### config.mk
export PLATFORM = asap7
export DESIGN_NAME = instr_encoder
export DESIGN_NICKNAME = d
export VERILOG_FILES = /design/src/rtl/instr_encoder.sv
export SDC_FILE = /design/constraint.sdc
export NUM_CORES = 1
export LEC_CHECK = 0
export ABC_CLOCK_PERIOD_IN_PS = 270
export BUFFER_PORTS_ARGS = -buffer_cell BUFx2_ASAP7_75t_R
export CAP_MARGIN = 20
export CORE_MARGIN = 1
export CORE_UTILIZATION = 57
export CORNER = TC
export CTS_CLUSTER_DIAMETER = 40
export DETAILED_ROUTE_END_ITERATION = 8
export PLACE_DENSITY = 0.8
export SLEW_MARGIN = 10
export SYNTH_ARGS = -nofsm -noshare
export SYNTH_HDL_FRONTEND = slang
export SYNTH_SLANG_ARGS = --single-unit
### constraint.sdc
# times in ps, capacitances in fF
create_clock -name clk -period 270 [get_ports clk]
set_input_delay 27 -clock clk [delete_from_list [all_inputs] [get_ports clk]]
set_output_delay 27 -clock clk [all_outputs]
set_load 2 [all_outputs]
### src/rtl/instr_encoder.sv
// LEGv8 instruction encoder: packs decoded fields into 32-bit machine words and
// queues them in a 2-entry valid/ready FIFO tagged with a running word address.
module instr_encoder #(
   parameter int AW   = 8,
   parameter int ERRW = 4
) (
   input  logic            clk,
   input  logic            reset,
   input  logic            in_valid,
   output logic            in_ready,
   input  logic [2:0]      op_class,
   input  logic [1:0]      alu_sel,
   input  logic            set_flags,
   input  logic [4:0]      rd,
   input  logic [4:0]      rn,
   input  logic [4:0]      rm,
   input  logic [18:0]     imm,
   input  logic [3:0]      cond,
   output logic            out_valid,
   input  logic            out_ready,
   output logic [31:0]     instr,
   output logic [AW-1:0]   addr,
   output logic            err,
   output logic [ERRW-1:0] err_count
);

   localparam logic [AW-1:0]   ADDR_ONE = {{(AW-1){1'b0}}, 1'b1};
   localparam logic [ERRW-1:0] ERR_ONE  = {{(ERRW-1){1'b0}}, 1'b1};
   localparam logic [ERRW-1:0] ERR_MAX  = {ERRW{1'b1}};

   // Returns {legal, word}; the word is meaningless when legal is clear.
   function automatic logic [32:0] encode_word(
      input logic [2:0]  cls,
      input logic [1:0]  sel,
      input logic        sf,
      input logic [4:0]  f_rd,
      input logic [4:0]  f_rn,
      input logic [4:0]  f_rm,
      input logic [18:0] f_imm,
      input logic [3:0]  f_cond
   );
      logic        ok;
      logic [31:0] word;
      logic [10:0] opc_r;
      logic [9:0]  opc_i;
      ok    = 1'b1;
      word  = 32'h0000_0000;
      opc_r = 11'b000_0000_0000;
      opc_i = 10'b00_0000_0000;
      case (cls)
         3'd0: begin
            case ({sf, sel})
               3'b000:  opc_r = 11'b10001011000;
               3'b001:  opc_r = 11'b11001011000;
               3'b010:  opc_r = 11'b10001010000;
               3'b011:  opc_r = 11'b10101010000;
               3'b100:  opc_r = 11'b10101011000;
               3'b101:  opc_r = 11'b11101011000;
               default: ok    = 1'b0;
            endcase
            word = {opc_r, f_rm, 6'b000000, f_rn, f_rd};
         end
         3'd1: begin
            case ({sf, sel})
               3'b000:  opc_i = 10'b1001000100;
               3'b001:  opc_i = 10'b1101000100;
               3'b100:  opc_i = 10'b1011000100;
               3'b101:  opc_i = 10'b1111000100;
               default: ok    = 1'b0;
            endcase
            word = {opc_i, f_imm[11:0], f_rn, f_rd};
         end
         3'd2:    word = {11'b11111000010, f_imm[8:0], 2'b00, f_rn, f_rd};
         3'd3:    word = {11'b11111000000, f_imm[8:0], 2'b00, f_rn, f_rd};
         3'd4:    word = {8'b10110100, f_imm, f_rd};
         3'd5:    word = {8'b01010100, f_imm, 1'b0, f_cond};
         default: ok   = 1'b0;
      endcase
      return {ok, word};
   endfunction

   logic [31:0] mem_r [2];
   logic        wr_ptr_r;
   logic        rd_ptr_r;
   logic [1:0]  count_r;
   logic [1:0]  count_nxt_s;
   logic [AW-1:0]   addr_r;
   logic            err_r;
   logic [ERRW-1:0] err_count_r;

   logic [32:0] enc_s;
   logic        legal_s;
   logic [31:0] word_s;
   logic        accept_s;
   logic        push_s;
   logic        pop_s;
   logic        illegal_s;

   assign enc_s     = encode_word(op_class, alu_sel, set_flags, rd, rn, rm, imm, cond);
   assign legal_s   = enc_s[32];
   assign word_s    = enc_s[31:0];

   // in_ready is purely occupancy based, so a full FIFO never passes a word through.
   assign in_ready  = (count_r != 2'd2);
   assign out_valid = (count_r != 2'd0);
   assign accept_s  = in_valid && in_ready;
   assign push_s    = accept_s && legal_s;
   assign illegal_s = accept_s && !legal_s;
   assign pop_s     = out_valid && out_ready;

   assign instr     = mem_r[rd_ptr_r];
   assign addr      = addr_r;
   assign err       = err_r;
   assign err_count = err_count_r;

   // Next FIFO occupancy from push/pop combination.
   always_comb begin
      count_nxt_s = count_r;
      case ({push_s, pop_s})
         2'b10:   count_nxt_s = count_r + 2'd1;
         2'b01:   count_nxt_s = count_r - 2'd1;
         default: count_nxt_s = count_r;
      endcase
   end

   // FIFO storage, pointers and occupancy.
   always_ff @(posedge clk or negedge reset) begin
      if (!reset) begin
         mem_r[0] <= 32'h0000_0000;
         mem_r[1] <= 32'h0000_0000;
         wr_ptr_r <= 1'b0;
         rd_ptr_r <= 1'b0;
         count_r  <= 2'd0;
      end else begin
         if (push_s) begin
            mem_r[wr_ptr_r] <= word_s;
            wr_ptr_r        <= ~wr_ptr_r;
         end
         if (pop_s) begin
            rd_ptr_r <= ~rd_ptr_r;
         end
         count_r <= count_nxt_s;
      end
   end

   // Head word address advances with each pop and wraps naturally.
   always_ff @(posedge clk or negedge reset) begin
      if (!reset) begin
         addr_r <= {AW{1'b0}};
      end else if (pop_s) begin
         addr_r <= addr_r + ADDR_ONE;
      end else begin
         addr_r <= addr_r;
      end
   end

   // Dropped-request pulse and saturating counter.
   always_ff @(posedge clk or negedge reset) begin
      if (!reset) begin
         err_r       <= 1'b0;
         err_count_r <= {ERRW{1'b0}};
      end else begin
         err_r <= illegal_s;
         if (illegal_s && (err_count_r != ERR_MAX)) begin
            err_count_r <= err_count_r + ERR_ONE;
         end else begin
            err_count_r <= err_count_r;
         end
      end
   end

endmodule

==> results of run 1 <==
==> worst paths after layout <==
path / startpoint / end / slack (ps)
worst min-delay path: reset / addr[6] / -1
worst max-delay path: rd_ptr_r / instr[19] / -2
min in group clk: in_valid / count_r[1] / 3
worst max register to register: count_r[1] / addr[7] / 8
max in group asynchronous: reset / mem_r[44] / 215
worst min register to register: mem_r[36] / mem_r[36] / 58
==> flip-flops by register name, indices dropped and copies added, names as in the netlist <==
name / flops
mem_r: 64
addr: 8
err_count: 4
count_r: 2
err: 1
rd_ptr_r: 1
wr_ptr_r: 1
==> cells by family after synthesis <==
group                  after synthesis  share of synthesized area
buffers and inverters              118                     0.1034
other                                1                  0.0006195
XOR/XNOR                            11                    0.02498
flip-flops                          81                     0.4349
AND/OR/NAND/NOR                     98                     0.1274
AO/OA/AOI/OAI                      209                     0.3087
==> stage by stage <==
step	cells	power [mW]	setup slack, ps
2_1_floorplan	598	1.573	20.84
3_3_place_gp	756	1.797	14.55
3_5_place_dp	756	1.811	10.95
4_1_cts	779	2.093	-1.169
5_1_grt	780	2.224	-11.38
6_report	780	2.149	-1.695
==> layer usage <==
layer | wire length (µm) | vias to the layer above | global-route usage
M2 | 523 | 2930 | 0.2536
M7 | 0 | - | 0
M5 | 80 | 0 | 0.04194
M3 | 758 | 426 | 0.2148
M1 | - | 2004 | -
M6 | 0 | 0 | 0
M4 | 192 | 73 | 0.02441
==> synthesized netlist by cell type, types with 6 or more instances <==
cell type	instances	share of area
AND4x1	7	0.010
AOI21x1	7	0.012
AO22x1	22	0.041
BUFx6f	8	0.017
DFFASRHQNx1	81	0.43
AND3x1	12	0.015
INVx1	80	0.050
AO21x1	71	0.088
OR3x1	6	0.0074
OA21x2	76	0.11
AND2x2	23	0.028
NAND2x1	34	0.042
NOR2x1	6	0.0074
BUFx2	23	0.024
OAI21x1	15	0.025
XNOR2x2	11	0.025
==> worst register-to-register path, stage by stage, from the launching register on <==
cell         delay (ps)
DFFASRHQNx1          84
AND2x2               39
OR4x1                52
OR4x1                44
XNOR2x2              30
==> timing repair <==
item                                   4_1_cts  5_1_grt
hold buffers                                 2        0
setup buffers                                2        1
cloned                                       3        1
endpoints found under the hold margin       63        0
pin swaps                                    0        3
setup endpoints to repair                   32       32
resized for setup                           13       28
==> power groups by stage <==
stage,Sequential (mW),Combinational [mW],Clock [mW]
floorplan,0.708,0.865,0
global placement,0.714,1.08,0
detailed placement,0.717,1.09,0
CTS,0.706,1.15,0.239
global route,0.724,1.25,0.250
finish,0.713,1.20,0.239
==> final cells by class <==
type | count | area, µm²
timing repair buffer | 124 | 10.92
fill | 589 | 33.67
inverter | 80 | 3.499
clock inverter | 1 | 0.07290
tie | 81 | 3.543
clock buffer | 15 | 1.793
multi-input combinational | 318 | 33.02
sequential | 81 | 30.71
tap | 80 | 2.333
==> flow_summary.toml, run 1 <==
[detailed_routing]
dr_total_vias = 5433
vias_per_cell = 6.965
drt_wl_total_um = 1555
drc = 0
first_iter_violations = 119
wl_per_cell_um = 1.994
drt_pre_antenna_iters = 3
ant_nets = 0

[grt]
grt_pass1_vias = 5104
globalRouteOverflowTotal = 0
grt_pass1_wl_um = 2491
grt_use_total = 0.1089
grt_max_degree = 82

[timing]
drv_slew = 0
rsz0062_at_grt = "true"
fin_crit_ps = 271.7
tightest_slew_ps = 173.6
hold_viol_final = 1
finalCritPeriodShare = 1.006
fin_tns_setup_ps = -20.24
setup_ws_ps = -1.695
setup_violations = 21
fmaxAchievable_ghz = 3.681
slew_headroom = 0.4576
fin_skew_ps = 3.412
whs_ps = -1.233

[run_status]
status = "finished with violations"
violations = "negative hold slack, negative setup slack"

[place]
place_hpwl_um = 1084
port_buffers = 94
finalWeightedCongestion = 0.5638
placed_cell_area_um2 = 81.94

[power]
seqPwrFrac = 0.332
power_switching_mw = 0.7730
clkPwrFrac = 0.111
p_comb_frac = 0.557
power.density_nw_per_um2 = 25010
ir_drop_mv = 12.24
leakagePower_nw = 58.90
p_int_mw = 1.376
netSwitchingFraction = 0.3598

[synthesis]
synth_seq_cells = 81
synth_area_um2 = 70.61
synthCells = 518
yosysWarnings = 1
yosysUniqueCellTypes = 30
synth_seq_area_share = 0.4349
avgSynthCellArea_um2 = 0.1363
synth_ff_type = "DFFASRHQNx1"
ys_async_sr_fraction = 1.000

[layout]
fin_nets = 743
layout-drive-gt1-share = 0.3871
final_cell_mix = "BUFx2 (83), DFFASRHQNx1 (81), TIEHIx1 (81)"
final_common_cell = "BUFx2"
antenna_cells = 0
finalInstanceArea_um2 = 85.89
final_core_util = 0.7184
area_growth_pct = 21.64

[die]
die_x_um = 13.13
core_region_area_um2 = 119.6
rows = 40
pin_count = 95
dieArea_um2 = 172.4
die_h_um = 13.13
start_util = 0.5906

[clock_network]
cts_buffer_depth = 2
cts_num_sinks = 81
cts_buffers = 9
path_clk_slew_ps = 24
clock-root-buffer = "BUFx4"
clk_latency_ps = 63
cts_tree = "done"
htreeDepth = 3

[setup_path]
worstPathRequired_ps = 243
cp_num_cells = 4
path_buf_inv = 3
cp_cell_sequence = "BUFx3 > BUFx6f > OA21x2 > BUFx2"
path_class = "flip-flop to output port"
crit_path_max_fanout = 21
worstPathArrival_ps = 245
crit_family = "buffers and inverters"
worst_path_max_delay_cell = "DFFASRHQNx1"
startpoint_type = "flip-flop"
reg2regPathDepth = 4
slowest_delay_ps = 68
end_kind = "output port"

[worst_hold_path]
min_path_type = "input pin to asynchronous set/reset pin"

[job]
max_cap_violations = 0
(Power assumes the default switching activity.)
==> run 2: changes to the inputs <==
Settings changed: CORE_UTILIZATION 57 to 25, PLACE_DENSITY 0.8 to 0.42.
==> run 2 against run 1 <==
- the run ends with negative setup slack unresolved
- highest routed layer unchanged
- cell count grew 6.7%
- utilization fell by 39 points
- via count grew 1.7%
- wire length rose by 24%
- hold slack improved by 3.4 ps
- non-clock buffer count increased by 10
- first-iteration DRC count stayed put
- cell area up 4.1%
- count of clock-buffer cells in the layout down 5
- register-to-register slack improved by 12 ps
- global-route usage shrank 4.2 points
==> flow_summary.toml, run 2 (synthesis gave the netlist of run 1 again) <==
[run_status]
status = "finished with violations"
violations = "negative setup slack"

[setup_path]
worst_path_max_delay_cell = "DFFASRHQNx1"
cp_cell_sequence = "BUFx6f > BUFx12f > NAND2x1 > OA21x2 > BUFx6f"
critPathLaunch = "rd_ptr_r"
crit_family = "buffers and inverters"
crit_path_max_fanout = 9
worstPathRequired_ps = 243
r2r-start = "count_r[0]"
end_kind = "output port"
path_class = "flip-flop to output port"
worstPathArrival_ps = 257
path_buf_inv = 3
startpoint_type = "flip-flop"
crit_top_cell = "BUFx6f"
slowest_delay_ps = 70

[die]
die_x_um = 18.81
core_region_area_um2 = 275.7
dieArea_um2 = 353.7
die_h_um = 18.81
pin_count = 95
rows = 61
start_util = 0.2561

[power]
p_total_mw = 2.252
power.density_nw_per_um2 = 25180
leakagePower_nw = 61.97
ir_drop_mv = 3.841

[clock_network]
cts_tree = "done"
cts_num_sinks = 81
cts_buffers = 9
path_clk_slew_ps = 30
cts_buffer_depth = 2
clk_latency_ps = 66
clock-root-buffer = "BUFx4"
htreeDepth = 3

[timing]
rsz0062_at_grt = "true"
setup_violations = 32
fin_tns_setup_ps = -322.2
hold_viol_final = 0
fin_crit_ps = 284.2
drv_slew = 0
tightest_slew_ps = 150.5
setup_ws_ps = -14.24
fmaxAchievable_ghz = 3.518
fin_skew_ps = 4.384
finalCritPeriodShare = 1.053
slew_headroom = 0.5298

[layout]
layout-drive-gt1-share = 0.4028
finalNonFillerCells = 832
regMostFlops = "mem_r"
final_common_cell = "BUFx2"
area_growth_pct = 26.66
final_core_util = 0.3244
fin_nets = 753
largest_register_ffs = 64
final_cell_mix = "BUFx2 (84), DFFASRHQNx1 (81), TIEHIx1 (81)"
antenna_cells = 0

[worst_hold_path]
min_path_type = "input pin to flip-flop"
min_from = "rd[2]"

[grt]
grt_pass1_vias = 5173
globalRouteOverflowTotal = 0
grt_max_degree = 57
grt_pass1_wl_um = 2862
grt_use_total = 0.06654

[detailed_routing]
dr_total_vias = 5526
drt_wl_total_um = 1935
wl_m4_um = 123
drt-m2-wl_um = 785
highest_layer = "M5"
drc = 0
wl_m3_um = 953
drt_pre_antenna_iters = 4
first_iter_violations = 119
vias_per_cell = 6.642
wl_per_cell_um = 2.326
ant_nets = 0

[place]
port_buffers = 94
finalWeightedCongestion = 0.5356
place_hpwl_um = 1286
dp.cells = 799

[job]
max_cap_violations = 0
[run 2: cell count changes in the layout (fill, tap and decap cells not counted), sizes merged]
cell	before	now
CKINVDC	0	1
BUF	139	144
INV	81	85
[run 2: cell type report]
class	instances	area, µm²
clock buffer	10	1.123
clock inverter	6	0.8019
fill	1341	186.3
inverter	80	3.499
multi-input combinational	318	33.32
sequential	81	30.71
tap	122	3.558
tie	81	3.543
timing repair buffer	134	12.89
[run 2: what timing repair did]
item                                    4_1_cts  5_1_grt
pin swaps                                    12        0
gates cloned                                  4        1
setup buffers                                 2        0
hold endpoints to repair                     37        3
resized for setup                            53       15
hold buffers                                  8        2
endpoints found under the setup margin       32       32
[run 2: report_power, final]
group	switching (mW)	leakage, nW	internal, mW	total [mW]
sequential	0.109	14.5	0.604	0.712
combinational	0.581	45.3	0.724	1.30
clock	0.145	2.11	0.0891	0.234
total	0.835	62.0	1.42	2.25
[run 2: tightest hold or removal path: stages]
cell and delay, ps:
BUFx2 16, AO22x1 22, OA21x2 23
[run 2: path summary, 6_finish.rpt]
kind	endpoint	depth (start not counted)	slack, ps
setup reg to reg	mem_r[28]	5	20
max in group asynchronous	mem_r[50]	4	193
hold reg to reg	mem_r[4]	1	56
setup / recovery	instr[28]	5	-14
hold / removal	mem_r[34]	3	2
min in group asynchronous	mem_r[12]	4	7
[run 2: per-layer routing]
layer	vias to the layer above	track usage
M4	79	0.01402
M5	0	0.02108
M7	-	0
M3	286	0.1352
M2	3137	0.1547
M1	2024	-
M6	0	0
[run 2: through the flow]
| step | hold slack (ps) | setup slack, ps | instance area, µm² |
|---|---|---|---|
| after floorplan | 5.837 | 20.84 | 74.11 |
| after global placement | 43.27 | 19.28 | 83.27 |
| after detailed placement | 44.73 | 16.62 | 83.27 |
| after CTS | 0.9608 | -15.41 | 88.60 |
| after global routing | 0.02474 | -22.17 | 89.43 |
| final | 2.140 | -14.24 | 89.43 |
==> run 3: changes to the inputs <==
Settings changed: CORE_ASPECT_RATIO from default to 0.5, MAX_ROUTING_LAYER from default to M5.
==> run 3 against run 2 <==
- the flow still finishes with violations (negative setup slack)
- non-clock buffer count decreased by 7
- critical endpoint is now instr[4]
- sequential power increased by 1%
- largest power group unchanged
- critical path depth is the same
==> flow_summary.toml, run 3 (synthesis gave the netlist of run 1 again) <==
[timing]
fmaxAchievable_ghz = 3.698
slew_headroom = 0.4469
tightest_slew_ps = 177.0
setup_ws_ps = -0.4198
fin_crit_ps = 270.4
fin_skew_ps = 3.878
drv_slew = 0
finalCritPeriodShare = 1.002
fin_tns_setup_ps = -0.5796
rsz0062_at_grt = "true"
hold_viol_final = 0
setup_violations = 2

[setup_path]
crit_path_end = "instr[4]"
startpoint_type = "flip-flop"
reg2regPathDepth = 5
r2r-start = "count_r[0]"
path_class = "flip-flop to output port"
crit_path_max_fanout = 7
reg2reg_to = "mem_r[54]"
critPathLaunch = "rd_ptr_r"
worstPathArrival_ps = 243
rrSetupSlack_ps = 17
end_kind = "output port"
worstPathRequired_ps = 243

[power]
ir_drop_mv = 6.707
netSwitchingFraction = 0.3601
leakagePower_nw = 61.67
power_switching_mw = 0.8243
seqPwrFrac = 0.316
p_comb_frac = 0.546
p_int_mw = 1.465
power.density_nw_per_um2 = 25990
clkPwrFrac = 0.138

[grt]
grt_pass1_wl_um = 2945
grt_use_total = 0.08680
grt_max_degree = 82
globalRouteOverflowTotal = 0
grt_pass1_vias = 5233

[layout]
regMostFlops = "mem_r"
antenna_cells = 0
fin_nets = 746
final_common_cell = "BUFx2"
final_core_util = 0.3200
nFillCells = 1408
final_cell_mix = "BUFx2 (82), DFFASRHQNx1 (81), TIEHIx1 (81)"
layout-drive-gt1-share = 0.4068
area_growth_pct = 24.74
finalNonFillerCells = 789
largest_register_ffs = 64

[clock_network]
cts_buffers = 9
clock-root-buffer = "BUFx8"
cts_buffer_depth = 2
clk_latency_ps = 57
cts_tree = "done"
htreeDepth = 3
cts_num_sinks = 81
path_clk_slew_ps = 18

[die]
core_region_area_um2 = 275.2
die_x_um = 25.77
rows = 43
pin_count = 95
dieArea_um2 = 357.7
die_h_um = 13.88
start_util = 0.2566

[detailed_routing]
first_iter_violations = 94
drc = 0
ant_nets = 0
drt_wl_total_um = 1983
dr_total_vias = 5453
drt_pre_antenna_iters = 4
vias_per_cell = 6.911
wl_per_cell_um = 2.513

[worst_hold_path]
min_path_type = "input pin to flip-flop"

[place]
finalWeightedCongestion = 0.5702
port_buffers = 94
place_hpwl_um = 1314
dp.cells = 765

[job]
max_cap_violations = 0

[run_status]
violations = "negative setup slack"
status = "finished with violations"
run 3: final cells by class:
type                       instances  area, µm²  share of cell area
timing repair buffer             127      11.47              0.1303
tap                               86      2.508             0.02847
inverter                          80      3.499             0.03973
sequential                        81      30.71              0.3486
multi-input combinational        318      33.72              0.3829
clock buffer                      14      2.435             0.02764
tie                               81      3.543             0.04023
clock inverter                     2     0.1895            0.002152
run 3: how the worst min path moves through the flow:
stage | start | to | slack [ps] | depth (start not counted)
final | imm[18] | mem_r[55] | 7 | 3
after global routing | imm[18] | mem_r[55] | 5 | 3
after CTS | imm[18] | mem_r[55] | 5 | 3
after detailed placement | mem_r[25] | mem_r[25] | 59 | 1
after global placement | mem_r[4] | mem_r[4] | 58 | 1
after floorplan | reset | addr[0] | 6 | 0
run 3: through the flow:
step / cell area (µm²) / hold slack (ps) / worst slack (ps) / power [mW]
final: 88.08 / 7.436 / -0.4198 / 2.289
after global routing: 88.08 / 4.524 / -10.38 / 2.387
after CTS: 86.46 / 4.959 / -2.366 / 2.223
after detailed placement: 82.44 / 58.84 / 16.12 / 1.837
after global placement: 82.44 / 57.87 / 20.18 / 1.836
after floorplan: 74.11 / 5.837 / 20.84 / 1.573
run 3: worst max-delay path, stage by stage, from the launching register on:
cell	delay (ps)
DFFASRHQNx1	66
BUFx6f	31
BUFx4f	29
NAND2x1	16
OA21x2	23
BUFx2	21
run 3: timing repair:
action	in CTS	in global routing
endpoints found under the setup margin	19	32
gates resized for setup	18	33
hold buffers	1	0
setup buffers	2	0
gates cloned	2	3
pin swaps	8	11
endpoints found under the hold margin	1	0
run 3: per-layer routing:
layer  global-route usage  vias to the layer above  routed length [µm]
M1                      -                     2010                   -
M2                 0.1471                     3090                 816
M3                 0.1354                      257                 967
M4                0.01992                       96                 111
M5                0.02261                        0                  88
M6                      -                        0                   0
M7                      -                        -                   0
run 3: power by group through the flow:
stage               clock [mW]  combinational, mW  sequential, mW
floorplan                    0              0.865           0.708
global placement             0               1.12           0.715
detailed placement           0               1.12           0.715
CTS                      0.322               1.18           0.717
global route             0.333               1.32           0.733
finish                   0.316               1.25           0.722
